**config.mk**
```make
export PLATFORM = asap7
export DESIGN_NAME = ap_ctrl_seq
export DESIGN_NICKNAME = d
export VERILOG_FILES = /design/src/rtl/ap_ctrl_seq.sv
export SDC_FILE = /design/constraint.sdc
export NUM_CORES = 1
export LEC_CHECK = 0
export BUFFER_PORTS_ARGS = -buffer_cell BUFx2_ASAP7_75t_R
export CORE_UTILIZATION = 42
export CORNER = TC
export CTS_BUF_LIST = BUFx16f_ASAP7_75t_R
export DETAILED_ROUTE_END_ITERATION = 10
export GPL_TIMING_DRIVEN = 0
export PLACE_DENSITY = 0.79
export SYNTH_ARGS = -nofsm -noshare
export SYNTH_HDL_FRONTEND = slang
export SYNTH_SLANG_ARGS = --single-unit
```
**constraint.sdc**
```tcl
# times in ps, capacitances in fF
create_clock -name ap_clk -period 210 [get_ports ap_clk]
set_clock_uncertainty 5 [all_clocks]
set_input_delay 10.5 -clock ap_clk [delete_from_list [all_inputs] [get_ports ap_clk]]
set_output_delay 10.5 -clock ap_clk [all_outputs]
set_load 1 [all_outputs]
```
**src/rtl/ap_ctrl_seq.sv**
```systemverilog
// Kernel control sequencer: launches N_CORES compute units, gathers their done pulses, drives ap_ctrl_hs outputs.
// Optional run-length counter enabled by defining AP_CTRL_PERF_EN; otherwise cycle_cnt_o is tied to zero.
module ap_ctrl_seq #(
    parameter int N_CORES   = 4,
    parameter int C_TIMEOUT = 0,
    parameter int C_TMO_W   = 32
) (
    input  logic               ap_clk,
    input  logic               ap_srst,
    input  logic               ap_start,
    input  logic               ap_start_pulse,
    output logic [N_CORES-1:0] core_start_o,
    input  logic [N_CORES-1:0] core_done_i,
    output logic               ap_done,
    output logic               ap_ready,
    output logic               ap_idle,
    output logic               timeout_o,
    output logic [31:0]        cycle_cnt_o
);

    typedef enum logic [1:0] {
        ST_IDLE,
        ST_LAUNCH,
        ST_RUN,
        ST_DONE
    } state_t;

    localparam bit                 WDOG_EN  = (C_TIMEOUT != 0);
    localparam logic [C_TMO_W-1:0] TMO_LAST = WDOG_EN ? C_TMO_W'(C_TIMEOUT - 1) : '0;

    state_t             state_q;
    state_t             state_d;
    logic [N_CORES-1:0] done_mask_q;
    logic [N_CORES-1:0] done_seen;
    logic [C_TMO_W-1:0] wdog_q;
    logic               all_done;
    logic               wdog_expire;
    logic [N_CORES-1:0] core_start_d;
    logic               ap_done_d;
    logic               ap_idle_d;

    // ap_start only qualifies the handshake upstream; the launch comes from ap_start_pulse.
    logic start_unused;
    assign start_unused = ap_start;

    // In LAUNCH only this cycle's dones count; the mask is rebuilt from scratch each run.
    assign done_seen   = (state_q == ST_RUN) ? (done_mask_q | core_done_i) : core_done_i;
    assign all_done    = &done_seen;
    assign wdog_expire = WDOG_EN && (state_q == ST_RUN) && !all_done && (wdog_q == TMO_LAST);

    always_ff @(posedge ap_clk) begin
        if (ap_srst) begin
            state_q <= ST_IDLE;
        end else begin
            state_q <= state_d;
        end
    end

    always_comb begin
        state_d = state_q;
        case (state_q)
            ST_IDLE:   if (ap_start_pulse) state_d = ST_LAUNCH;
            ST_LAUNCH: state_d = all_done ? ST_DONE : ST_RUN;
            ST_RUN:    if (all_done || wdog_expire) state_d = ST_DONE;
            ST_DONE:   state_d = ST_IDLE;
            default:   state_d = ST_IDLE;
        endcase
    end

    // Outputs are decoded from the next state so the registered copies line up with the state.
    always_comb begin
        core_start_d = (state_d == ST_LAUNCH) ? '1 : '0;
        ap_done_d    = (state_d == ST_DONE);
        ap_idle_d    = (state_d == ST_IDLE);
    end

    always_ff @(posedge ap_clk) begin
        if (ap_srst) begin
            done_mask_q  <= '0;
            wdog_q       <= '0;
            core_start_o <= '0;
            ap_done      <= 1'b0;
            ap_ready     <= 1'b0;
            ap_idle      <= 1'b1;
            timeout_o    <= 1'b0;
        end else begin
            core_start_o <= core_start_d;
            ap_done      <= ap_done_d;
            ap_ready     <= ap_done_d;
            ap_idle      <= ap_idle_d;
            case (state_q)
                ST_LAUNCH: begin
                    done_mask_q <= core_done_i;
                    wdog_q      <= '0;
                    timeout_o   <= 1'b0;
                end
                ST_RUN: begin
                    done_mask_q <= done_seen;
                    if (wdog_q != '1) wdog_q <= wdog_q + C_TMO_W'(1);
                    if (wdog_expire) timeout_o <= 1'b1;
                end
                ST_DONE: begin
                    done_mask_q <= '0;
                end
                default: begin
                end
            endcase
        end
    end

`ifdef AP_CTRL_PERF_EN
    logic [31:0] run_cnt_q;

    // Reported run length spans LAUNCH through DONE inclusive.
    always_ff @(posedge ap_clk) begin
        if (ap_srst) begin
            run_cnt_q   <= '0;
            cycle_cnt_o <= '0;
        end else begin
            case (state_q)
                ST_LAUNCH: run_cnt_q <= 32'd1;
                ST_RUN:    if (run_cnt_q != '1) run_cnt_q <= run_cnt_q + 32'd1;
                ST_DONE:   cycle_cnt_o <= (run_cnt_q == '1) ? run_cnt_q : run_cnt_q + 32'd1;
                default: begin
                end
            endcase
        end
    end
`else
    assign cycle_cnt_o = '0;
`endif

endmodule
```
; ---- Word level (Yosys, flattened, before mapping)
; Index checks and enable logic that the tools add are counted.
[word_totals]
ff_bits = 12
in_bits = 8
output_inout_bits = 40
[op_classes]
n_eq_ne = 5
n_mux = 7
bitwise_logic = 1
reduce_logical = 4
[ops]
columns = op, count
row1 = one-hot mux 4 bit (3 select lines), 1
row2 = 2-to-1 mux 4 bit, 2
row3 = one-hot mux 2 bit (4 select lines), 1
row4 = == test 2 bit (second input constant), 3
row5 = == test 2 x 1 -> 1 bit (second input constant), 2
row6 = zero test 2 bit, 2
row7 = 2-to-1 mux 2 bit, 2
row8 = bitwise OR 4 bit, 1
row9 = AND reduction 4 bit, 1
row10 = nonzero test 3 bit, 1
row11 = 2-to-1 mux 1 bit, 1

; ---- Longest topological paths before layout
; Gate-level depths: netlist (run 1).
[depth]
depth_word = 7
mapped_depth = 6
mapped_depth_nobuf = 4

; ---- Worst setup path before layout (run 1)
; No wires, ideal clock.
[synth_path]
path_type = reg-to-reg
startpoint = register state_q[0]
endpoint = register ap_ready
setup_ps = 20.1
t_arrival_ps = 172.1
setup_slack_ps = 12.8
path_stages_with_launch = 6
synth_period_minus_slack_ps = 197.2
cell_sequence = DFFHQNx1 -> INVx2 -> AND2x2 -> OA21x2 -> BUFx6f -> AND3x2
[synth_between]
elab_chain_cells = 6
[synth_rtl]
columns = element, line_no
row1 = "start, declared", 31  ; state_t state_q;
row2 = "start signal, assigned", 55  ; state_q <= state_d;
row3 = == test 2 bit, "47, 61"
row4 = 2-to-1 mux 4 bit, 47  ; assign done_seen = (state_q == ST_RUN) ? (done_mask_q | core_done_i) : core_done_i;
row5 = AND reduction 4 bit, 48  ; assign all_done = &done_seen;
row6 = 2-to-1 mux 2 bit or 2-to-1 mux 1 bit (tied branches), "64, 63"
row7 = one-hot mux 2 bit (4 select lines) *, 61  ; case (state_q)
row8 = == test 2 bit *, 73  ; ap_done_d = (state_d == ST_DONE);
row9 = "end signal, assigned", 89  ; ap_ready <= ap_done_d;
row10 = "end, declared", 15  ; output logic ap_ready,
; Every way passes the cells marked *; elsewhere a longest branch is shown, timed or not.
; A chain may end at the register's enable or synchronous reset.

; ---- Worst setup path after layout (run 1)
; Same ends and word-level chain as after synthesis.

==> reports/results.ini, run 1 <==
[setup_path]
end_kind=register
crit_start=state_q[0]
worstSetupPathType=reg2reg
r2r_end=ap_ready
crit_arrival_ps=219
endpoint=ap_ready
cp_max_fo=7
cp_data_required_time_ps=226
timing.rr.start=state_q[0]
worstSetupStartpointType=register
r2r_slack_ps=8
r2r.worst_path.cells=5

[routing]
wl_per_cell_um=0.945
first_pass_iters=1
drt_iter0_markers=0
drc_errors=0
vias=660
routed_wl_um=156
antenna_left=0
via_per_inst=4.00

[layout]
syn_to_final_growth_pct=48.0
nNetsFinal=142
fill_cells=120
multi_input_area_sq_um=2.74
diodes=0
final-seq-area_sq_um=2.64
layout-drive-gt1-share_pct=53.4
final_util_pct=66.8

[grt]
grt_max_degree=8
grt_overflow=0
grt_pass1_vias=626
grt_usage_pct=4.59
grt_pass1_wl_um=235

[die]
rows=16
io_pins=48
start_util_pct=45.1
die_area_sq_um=43.8
die-width_um=6.62
fp.dieH_um=6.62
core-area_sq_um=19.8

[sta]
rsz0062_at_grt=no
min_period_over_period_pct=96.4
tightest_slew_ps=41.9
drv_slew=0
hold_viol_final=0
setup_tns_ps=0
finalSetupViolations=0
slew_headroom_pct=86.9
min_period_ps=202
fmax_mhz=4940

[status]
status=finished, final reports clean

[clock_tree]
cts_max_level=1
cts_buffer_depth=2
cts_inserted_buffers=3
cts-root-buf=BUFx16f
clk_latency_ps=35
ctsHoldBuffers=0
cts_tree=done
clk_pin_slew_ps=8
clock_sinks=9

[synthesis]
yosysWarnings=1
syn_inst=84
synth_area_sq_um=8.95
yosysUniqueCellTypes=19
seq_area_frac_synth_pct=29.3
syn_avg_cell_area_sq_um=0.107
synth_seq_cells=9

[hold_path]
hp-class=in2reg

[power_and_ir_drop]
switching_share_pct=20.9
p_per_area_mw_per_mm2=17100
pwr-share-seq_pct=26.4
clkPwrFrac_pct=55.6
vdd.ir_drop.worst_mv=7.01
p_int_mw=0.180
p_switching_mw=0.0476
leakage_nw=13.4
p_comb_share_pct=17.9

[place]
io_buffer_count=13
dpl.hpwl_um=135
place_congestion=0.482

[job]
cap_violations=0

## synthesized netlist by cell type (all sizes together)
| cell | instances | area, sq um |
|---|---|---|
| BUF | 40 | 3.06 |
| OA211 | 1 | 0.117 |
| DFFHQN | 9 | 2.62 |
| AOI22 | 1 | 0.146 |
| AND3 | 1 | 0.102 |
| NOR2 | 1 | 0.0875 |
| AO22 | 4 | 0.525 |
| INV | 10 | 0.481 |
| OAI21 | 4 | 0.467 |
| AO31 | 1 | 0.233 |
| AND4 | 1 | 0.117 |
| TIELO | 1 | 0.0437 |
| AO21 | 2 | 0.175 |
| AND2 | 7 | 0.671 |
| OA21 | 1 | 0.102 |
## area by class of cell
| cell class | count | area share (%) |
|---|---|---|
| Buffer | 40 | 23.1 |
| Clock buffer | 3 | 7.26 |
| Clock inverter | 1 | 0.330 |
| Inverter | 10 | 3.63 |
| Multi-Input combinational cell | 24 | 20.7 |
| Sequential cell | 9 | 19.9 |
| Tap cell | 32 | 7.04 |
| Tie cell | 33 | 10.9 |
| Timing Repair Buffer | 13 | 7.15 |
## sequential cells by signal, indices dropped and copies added, names as in the netlist
signal / count
state_q: 2
ap_ready: 1
core_start_o: 1
done_mask_q: 4
ap_idle: 1
## timing repair
| action | CTS | global route |
|---|---|---|
| resized for setup | 0 | 1 |
| setup buffers | 0 | 0 |
| setup endpoints to repair | 0 | 1 |
## cell families (layout without fill, tap and decap cells)
logic type	count (synthesis)	count (layout)	synth area share, %
buffers and inverters	50	67	39.6
other	1	33	0.489
and+or+nand+nor	10	10	10.9
AOI/OAI and AO/OA	14	14	19.7
DFF	9	9	29.3
## worst max-delay path, stage by stage (launching register included)
cell and delay, ps:
DFFHQNx2 72, INVx2 16, AND2x2 27, OA21x2 24
BUFx6f 17, AND3x2 27
## power groups by stage
stage | logic (mW) | registers (mW) | clock network (mW)
6_report | 0.0408 | 0.0600 | 0.126
5_1_grt | 0.0432 | 0.0602 | 0.130
4_1_cts | 0.0403 | 0.0599 | 0.127
3_5_place_dp | 0.0402 | 0.0608 | 0
3_3_place_gp | 0.0396 | 0.0608 | 0
2_1_floorplan | 0.0339 | 0.0605 | 0
## metal layers
layer,part of all wire [%],wire (um),global-route usage (%),up-vias
M1,-,-,-,289
M2,27,42,6.66,290
M3,38,59,7.04,57
M4,23,36,5.20,24
M5,12,18,4.52,0
M6,0,0,0,0
M7,0,0,0,-
## worst min path at each step
stage	start	end	slack, ps	depth (start not counted)
global placement	ap_start_pulse	core_start_o[2]	49	3
CTS	ap_start_pulse	core_start_o[2]	12	3
finish	ap_start_pulse	core_start_o[2]	12	3
floorplan	ap_srst	done_mask_q[2]	28	2
detailed placement	ap_start_pulse	core_start_o[2]	49	3
global route	ap_start_pulse	core_start_o[2]	13	3
## stage by stage
stage / hold WS (ps) / power, mW / cell area, sq um / worst slack [ps] / cells
floorplan: 28.0 / 0.0944 / 10.4 / 12.8 / 116
global placement: 48.5 / 0.100 / 12.2 / 2.63 / 161
detailed placement: 48.9 / 0.101 / 12.2 / 2.16 / 161
CTS: 12.3 / 0.227 / 13.2 / 6.04 / 165
global route: 12.6 / 0.233 / 13.3 / 1.92 / 165
finish: 11.7 / 0.227 / 13.3 / 7.50 / 165
## cell usage in the layout, fill, tap and decap left out, types with 2 or more instances in the layout
master    instances
AND2x2            6
BUFx16f           3
AO21x1            2
INVx1             9
BUFx6f            2
DFFHQNx1          8
OAI21x1           4
AO22x1            4
BUFx2            51
TIELOx1          33
No activity file was read; power rests on OpenSTA's default activity.
==> run 2, diff against run 1 <==
--- a/config.mk
+++ b/config.mk
@@ -12,6 +12,7 @@
 export DETAILED_ROUTE_END_ITERATION = 10
 export GPL_TIMING_DRIVEN = 0
 export PLACE_DENSITY = 0.79
+export SETUP_SLACK_MARGIN = 10.0
 export SYNTH_ARGS = -nofsm -noshare
 export SYNTH_HDL_FRONTEND = slang
 export SYNTH_SLANG_ARGS = --single-unit
==> run 2 against run 1 <==
  * Wire length stayed put
  * Global-route usage increased by 0.14 points
  * Highest routed layer unchanged
  * Sequential cell count unchanged
  * Clock power is essentially flat
  * Non-clock buffer count is 2 higher
  * Worst setup slack improved by 13 ps
  * First-iteration DRC count increased by 4
  * Clock-buffer cell count unchanged
  * Sequential power fell by 0.8%
==> reports/results.ini, run 2 (synthesis gave the netlist of run 1 again) <==
[status]
status=finished, final reports clean

[setup_path]
timing.rr.start=state_q[1]
r2r_end=ap_ready
end_kind=register
r2r.worst_path.cells=5  ; unchanged
r2r_slack_ps=20  ; +13 ps
worstSetupStartpointType=register
cp_max_fo=6  ; -1
worstSetupPathType=reg2reg
cp_data_required_time_ps=226  ; about the same
crit_arrival_ps=205  ; -14 ps
path_cells=BUFx6f > AND2x2 > OA21x2 > BUFx6f > AND3x2
cp_top_family=simple AND/OR/NAND/NOR gates
cp_num_buf_inv=2  ; unchanged
cpMostUsedCell=BUFx6f
critPathSlowestCell=DFFHQNx1
slowest_delay_ps=51  ; -20 ps

[power_and_ir_drop]
p_per_area_mw_per_mm2=17000  ; -0.95%
pwr-share-seq_pct=26.1  ; -0.3 points
p_comb_share_pct=18.6  ; +0.7 points
switching_share_pct=20.8  ; -0.14 points
p_switching_mw=0.0474  ; -0.30%
p_int_mw=0.181  ; +0.53%
vdd.ir_drop.worst_mv=7.05  ; +0.53%
leakage_nw=13.7  ; +2.2%
clkPwrFrac_pct=55.3  ; -0.3 points

[die]
die-width_um=6.62  ; unchanged
fp.dieH_um=6.62  ; unchanged
die_area_sq_um=43.8  ; unchanged
io_pins=48  ; unchanged
start_util_pct=45.1  ; unchanged
core-area_sq_um=19.8  ; unchanged
rows=16  ; unchanged

[place]
place_congestion=0.482  ; unchanged
dp.cells=161  ; unchanged
dpl.hpwl_um=135  ; unchanged
io_buffer_count=13  ; unchanged

[routing]
drt_iter0_markers=4  ; +4
routed_wl_um=156  ; unchanged
antenna_left=0  ; unchanged
first_pass_iters=2  ; +1
via_per_inst=3.93  ; -1.8%
wl_per_cell_um=0.934  ; -1.2%
vias=656  ; -0.61%
drc_errors=0  ; unchanged

[sta]
drv_slew=0  ; unchanged
tightest_slew_ps=41.3  ; -0.662 ps
setup_tns_ps=0  ; unchanged
fmax_mhz=5280  ; +6.9%
slew_headroom_pct=87.1  ; +0.21 points
hold_viol_final=0  ; unchanged
rsz0062_at_grt=no
finalSetupViolations=0  ; unchanged
fin_hold_ws_ps=11.9  ; +0.192 ps
min_period_over_period_pct=90.2  ; -6.2 points
min_period_ps=190  ; -13.0 ps

[layout]
final_cells=167  ; +1.2%
reg_top3=done_mask_q: 4 flops, state_q: 2 flops
syn_to_final_growth_pct=50.0
largest_register_ff_count=4  ; unchanged
diodes=0  ; unchanged
layout-drive-gt1-share_pct=54.1  ; +0.69 points
nNetsFinal=144  ; +1.4%
regMostFlops=done_mask_q
final_common_cell=BUFx2
layout_common_cells=BUFx2, TIELOx1, INVx1, DFFHQNx1, AND2x2

[clock_tree]
clock_sinks=9  ; unchanged
cts-root-buf=BUFx16f
clk_latency_ps=35  ; about the same
cts_tree=done
clk_pin_slew_ps=8  ; about the same
cts_buffer_depth=2  ; unchanged
cts_max_level=1  ; unchanged
ctsHoldBuffers=0  ; unchanged
cts_inserted_buffers=3  ; unchanged

[job]
cap_violations=0  ; unchanged

[hold_path]
hold_start=ap_start_pulse
hold-path-endpoint=core_start_o[2]
hp-class=in2reg
hold_depth=3  ; unchanged

[grt]
grt_usage_pct=4.72  ; +0.14 points
grt_pass1_wl_um=243  ; +3.4%
grt_max_degree=7  ; -1
grt_overflow=0  ; unchanged
grt_pass1_vias=649  ; +3.7%

run 2: cell types whose count changed in the layout (fill, tap and decap cells not counted), sizes merged:
| cell | previous run | this run |
|---|---|---|
| BUF | 56 | 58 |
run 2: tightest hold or removal path, delay by kind of cell:
kind | cells | cell delay (ps)
buffers and inverters | 2 | 35
AND/OR/NAND/NOR | 1 | 17
run 2: timing repair:
action | 4_1_cts | 5_1_grt
setup buffers | 2 | 0
gates resized for setup | 1 | 0
endpoints found under the setup margin | 1 | 0
run 2: power by group through the flow:
stage / clock (mW) / combinational [mW] / sequential (mW)
floorplan: 0 / 0.0339 / 0.0605
global placement: 0 / 0.0396 / 0.0608
detailed placement: 0 / 0.0402 / 0.0608
CTS: 0.127 / 0.0420 / 0.0595
global route: 0.130 / 0.0450 / 0.0597
finish: 0.126 / 0.0425 / 0.0595
run 2: worst max path at each step:
stage | from | endpoint | slack [ps] | cells past startpoint
after floorplan | state_q[0] | ap_ready | 13 | 5
after global placement | state_q[0] | ap_ready | 3 | 5
after detailed placement | state_q[0] | ap_ready | 2 | 5
after CTS | state_q[1] | ap_ready | 21 | 5
after global routing | state_q[1] | ap_ready | 16 | 5
final | state_q[1] | ap_ready | 20 | 5
run 2: final cells by class:
cell class	instances	area (sq um)
fillers	118	6.40
plain buffers	40	3.06
multi-input cells	24	2.74
flip-flops and latches	9	2.64
tie cells	33	1.44
repair buffers	15	1.12
clock buffers	3	0.962
well taps	32	0.933
inverters	10	0.481
clock inverters	1	0.0437
run 2: metrics by stage:
step | utilization (%) | instance area, sq um | power [mW] | setup slack (ps)
3_5_place_dp | 61.7 | 12.2 | 0.101 | 2.16
6_report | 67.7 | 13.4 | 0.228 | 20.5
4_1_cts | 67.7 | 13.4 | 0.228 | 21.3
2_1_floorplan | - | 10.4 | 0.0944 | 12.8
3_3_place_gp | 61.7 | 12.2 | 0.100 | 2.63
5_1_grt | 67.7 | 13.4 | 0.234 | 16.2
run 2: per-layer routing:
metal	GRT usage [%]	wire length, um	up-vias
M1	-	-	293
M2	6.92	43	284
M3	7.41	59	56
M4	5.20	35	23
M5	4.52	18	0
M6	0	0	0
M7	0	0	-
==> run 3, diff against run 2 <==
--- a/config.mk
+++ b/config.mk
@@ -6,12 +6,13 @@
 export NUM_CORES = 1
 export LEC_CHECK = 0
 export BUFFER_PORTS_ARGS = -buffer_cell BUFx2_ASAP7_75t_R
-export CORE_UTILIZATION = 42
+export CAP_MARGIN = 20
+export CORE_UTILIZATION = 45
 export CORNER = TC
 export CTS_BUF_LIST = BUFx16f_ASAP7_75t_R
 export DETAILED_ROUTE_END_ITERATION = 10
 export GPL_TIMING_DRIVEN = 0
-export PLACE_DENSITY = 0.79
+export PLACE_DENSITY = 0.84
 export SETUP_SLACK_MARGIN = 10.0
 export SYNTH_ARGS = -nofsm -noshare
 export SYNTH_HDL_FRONTEND = slang
==> constraint.sdc (replaced) <==
# times in ps, capacitances in fF
create_clock -name ap_clk -period 237 [get_ports ap_clk]
set_clock_uncertainty 5 [all_clocks]
set_input_delay 11.85 -clock ap_clk [delete_from_list [all_inputs] [get_ports ap_clk]]
set_output_delay 11.85 -clock ap_clk [all_outputs]
set_load 1 [all_outputs]
==> run 3 against run 2 <==
  * Combinational power is 15% lower
  * Critical path depth stayed put
  * Highest routed layer unchanged
  * Clock-buffer cell count stayed put
  * Fmax is 7.1% lower
  * Non-clock buffer count is 2 lower
  * Worst setup slack better by 12 ps
  * Global-route usage is 0.078 points lower
==> reports/results.ini, run 3 (synthesis gave the netlist of run 1 again) <==
[job]
cap_violations=0  ; unchanged

[grt]
grt_pass1_vias=661  ; +1.8%
grt_pass1_wl_um=243  ; unchanged
grt_overflow=0  ; unchanged
grt_max_degree=8  ; +1
grt_usage_pct=4.64  ; -0.078 points

[hold_path]
hold_depth=3  ; unchanged
hp-class=in2reg
hold-path-endpoint=core_start_o[2]
hold_start=ap_start_pulse

[layout]
reg_top3=done_mask_q: 4 flops, state_q: 2 flops
final_cells=165  ; -1.2%
nNetsFinal=142  ; -1.4%
fill_cells=132  ; +12%
regMostFlops=done_mask_q
diodes=0  ; unchanged
layout-drive-gt1-share_pct=52.6  ; -1.4 points
syn_to_final_growth_pct=47.9
largest_register_ff_count=4  ; unchanged
final_common_cell=BUFx2
layout_common_cells=BUFx2, TIELOx1, INVx1, DFFHQNx1, AND2x2

[die]
die-width_um=6.46  ; -2.4%
die_area_sq_um=41.7  ; -4.7%
rows=16  ; unchanged
io_pins=48  ; unchanged
core-area_sq_um=19.1  ; -3.5%
fp.dieH_um=6.46  ; -2.4%
start_util_pct=46.8  ; +1.7 points

[clock_tree]
cts_max_level=1  ; unchanged
cts_setup_buffers=0  ; -2
cts_inserted_buffers=3  ; unchanged
ctsHoldBuffers=0  ; unchanged
cts_buffer_depth=2  ; unchanged
clock_sinks=9  ; unchanged
cts_resized=0  ; -1
clk_pin_slew_ps=8  ; about the same
cts-root-buf=BUFx16f
clk_latency_ps=34  ; about the same
cts_tree=done

[routing]
via_per_inst=3.94  ; +0.29%
drc_errors=0  ; unchanged
vias=650  ; -0.91%
m4WireLength_um=27  ; -23%
first_pass_iters=2  ; unchanged
wl_per_cell_um=0.891  ; -4.6%
antenna_left=0  ; unchanged
drt_iter0_markers=3  ; -1
wl_m3_um=59  ; unchanged
routed_wl_um=147  ; -5.8%
wl_m2_um=44  ; +2.3%

[sta]
min_period_over_period_pct=86.1  ; -4.2 points
slew_headroom_pct=80.9  ; -6.2 points
tightest_slew_ps=61.0  ; +19.7 ps
drv_slew=0  ; unchanged
fmax_mhz=4900  ; -7.1%
finalSetupViolations=0  ; unchanged
hold_viol_final=0  ; unchanged
min_period_ps=204  ; +14.5 ps
setup_tns_ps=0  ; unchanged
rsz0062_at_grt=no

[status]
status=finished, final reports clean

[setup_path]
r2r_slack_ps=33  ; +12 ps
r2r_end=ap_ready
crit_arrival_ps=220  ; +15 ps
worstSetupPathType=reg2reg
timing.rr.start=state_q[0]
cp_max_fo=7  ; +1
r2r.worst_path.cells=5  ; unchanged
cp_data_required_time_ps=253  ; +27 ps
end_kind=register
worstSetupStartpointType=register

[power_and_ir_drop]
totalPowerFinal_mw=0.201  ; -12%
pwr-share-seq_pct=26.5  ; +0.4 points
clkPwrFrac_pct=55.6  ; +0.3 points
p_switching_mw=0.0417  ; -12%
p_int_mw=0.159  ; -12%
vdd.ir_drop.worst_mv=11.0  ; +56%
p_comb_share_pct=17.9  ; -0.7 points
p_per_area_mw_per_mm2=15200  ; -11%
switching_share_pct=20.8  ; -0.034 points
leakage_nw=13.4  ; -2.5%

[place]
dp.cells=161  ; unchanged
dpl.hpwl_um=133  ; -1.9%
place_congestion=0.474  ; -1.6%
io_buffer_count=13  ; unchanged

run 3: changes by cell type in the layout (fill, tap and decap cells not counted), sizes merged:
| cell | change |
|---|---|
| BUF | -2 |
run 3: layout make-up:
type | instances | area, sq um | area share [%]
plain buffers | 40 | 3.06 | 23.1
multi-input cells | 24 | 2.74 | 20.7
flip-flops and latches | 9 | 2.62 | 19.8
tie cells | 33 | 1.44 | 10.9
clock buffers | 3 | 0.962 | 7.27
repair buffers | 13 | 0.948 | 7.16
well taps | 32 | 0.933 | 7.05
inverters | 10 | 0.481 | 3.63
clock inverters | 1 | 0.0437 | 0.330
run 3: critical path, cell delays in order (launching register included):
cell      delay (ps)
DFFHQNx1          71
INVx2             18
AND2x2            27
OA21x2            25
BUFx6f            17
AND3x2            26
run 3: power by group through the flow:
stage | clock network, mW | registers (mW) | logic, mW
after CTS | 0.113 | 0.0532 | 0.0356
after global routing | 0.115 | 0.0534 | 0.0381
after floorplan | 0 | 0.0536 | 0.0301
final | 0.112 | 0.0532 | 0.0360
after global placement | 0 | 0.0538 | 0.0351
after detailed placement | 0 | 0.0539 | 0.0356
run 3: metal layers:
metal / vias up / GRT usage [%] / part of all wire [%]
M7: - / 0 / 0
M6: 0 / 0 / 0
M5: 0 / 3.18 / 10
M4: 22 / 4.60 / 18
M3: 53 / 8.04 / 40
M2: 286 / 7.54 / 30
M1: 289 / - / -
run 3: how the worst max path moves through the flow:
stage / startpoint / to / slack (ps) / cells after the start
after CTS: state_q[0] / ap_ready / 33 / 5
final: state_q[0] / ap_ready / 33 / 5
after detailed placement: state_q[0] / ap_ready / 30 / 5
after global routing: state_q[0] / ap_ready / 26 / 5
after floorplan: state_q[0] / ap_ready / 40 / 5
after global placement: state_q[0] / ap_ready / 30 / 5
run 3: metrics by stage:
| stage | worst slack, ps | util, % | hold WS (ps) | instance area (sq um) |
|---|---|---|---|---|
| global placement | 30.1 | 63.9 | 49.8 | 12.2 |
| finish | 33.0 | 69.2 | 13.5 | 13.2 |
| global route | 26.0 | 69.2 | 13.2 | 13.2 |
| CTS | 33.0 | 69.2 | 13.1 | 13.2 |
| floorplan | 39.8 | - | 29.3 | 10.4 |
| detailed placement | 29.6 | 63.9 | 49.8 | 12.2 |
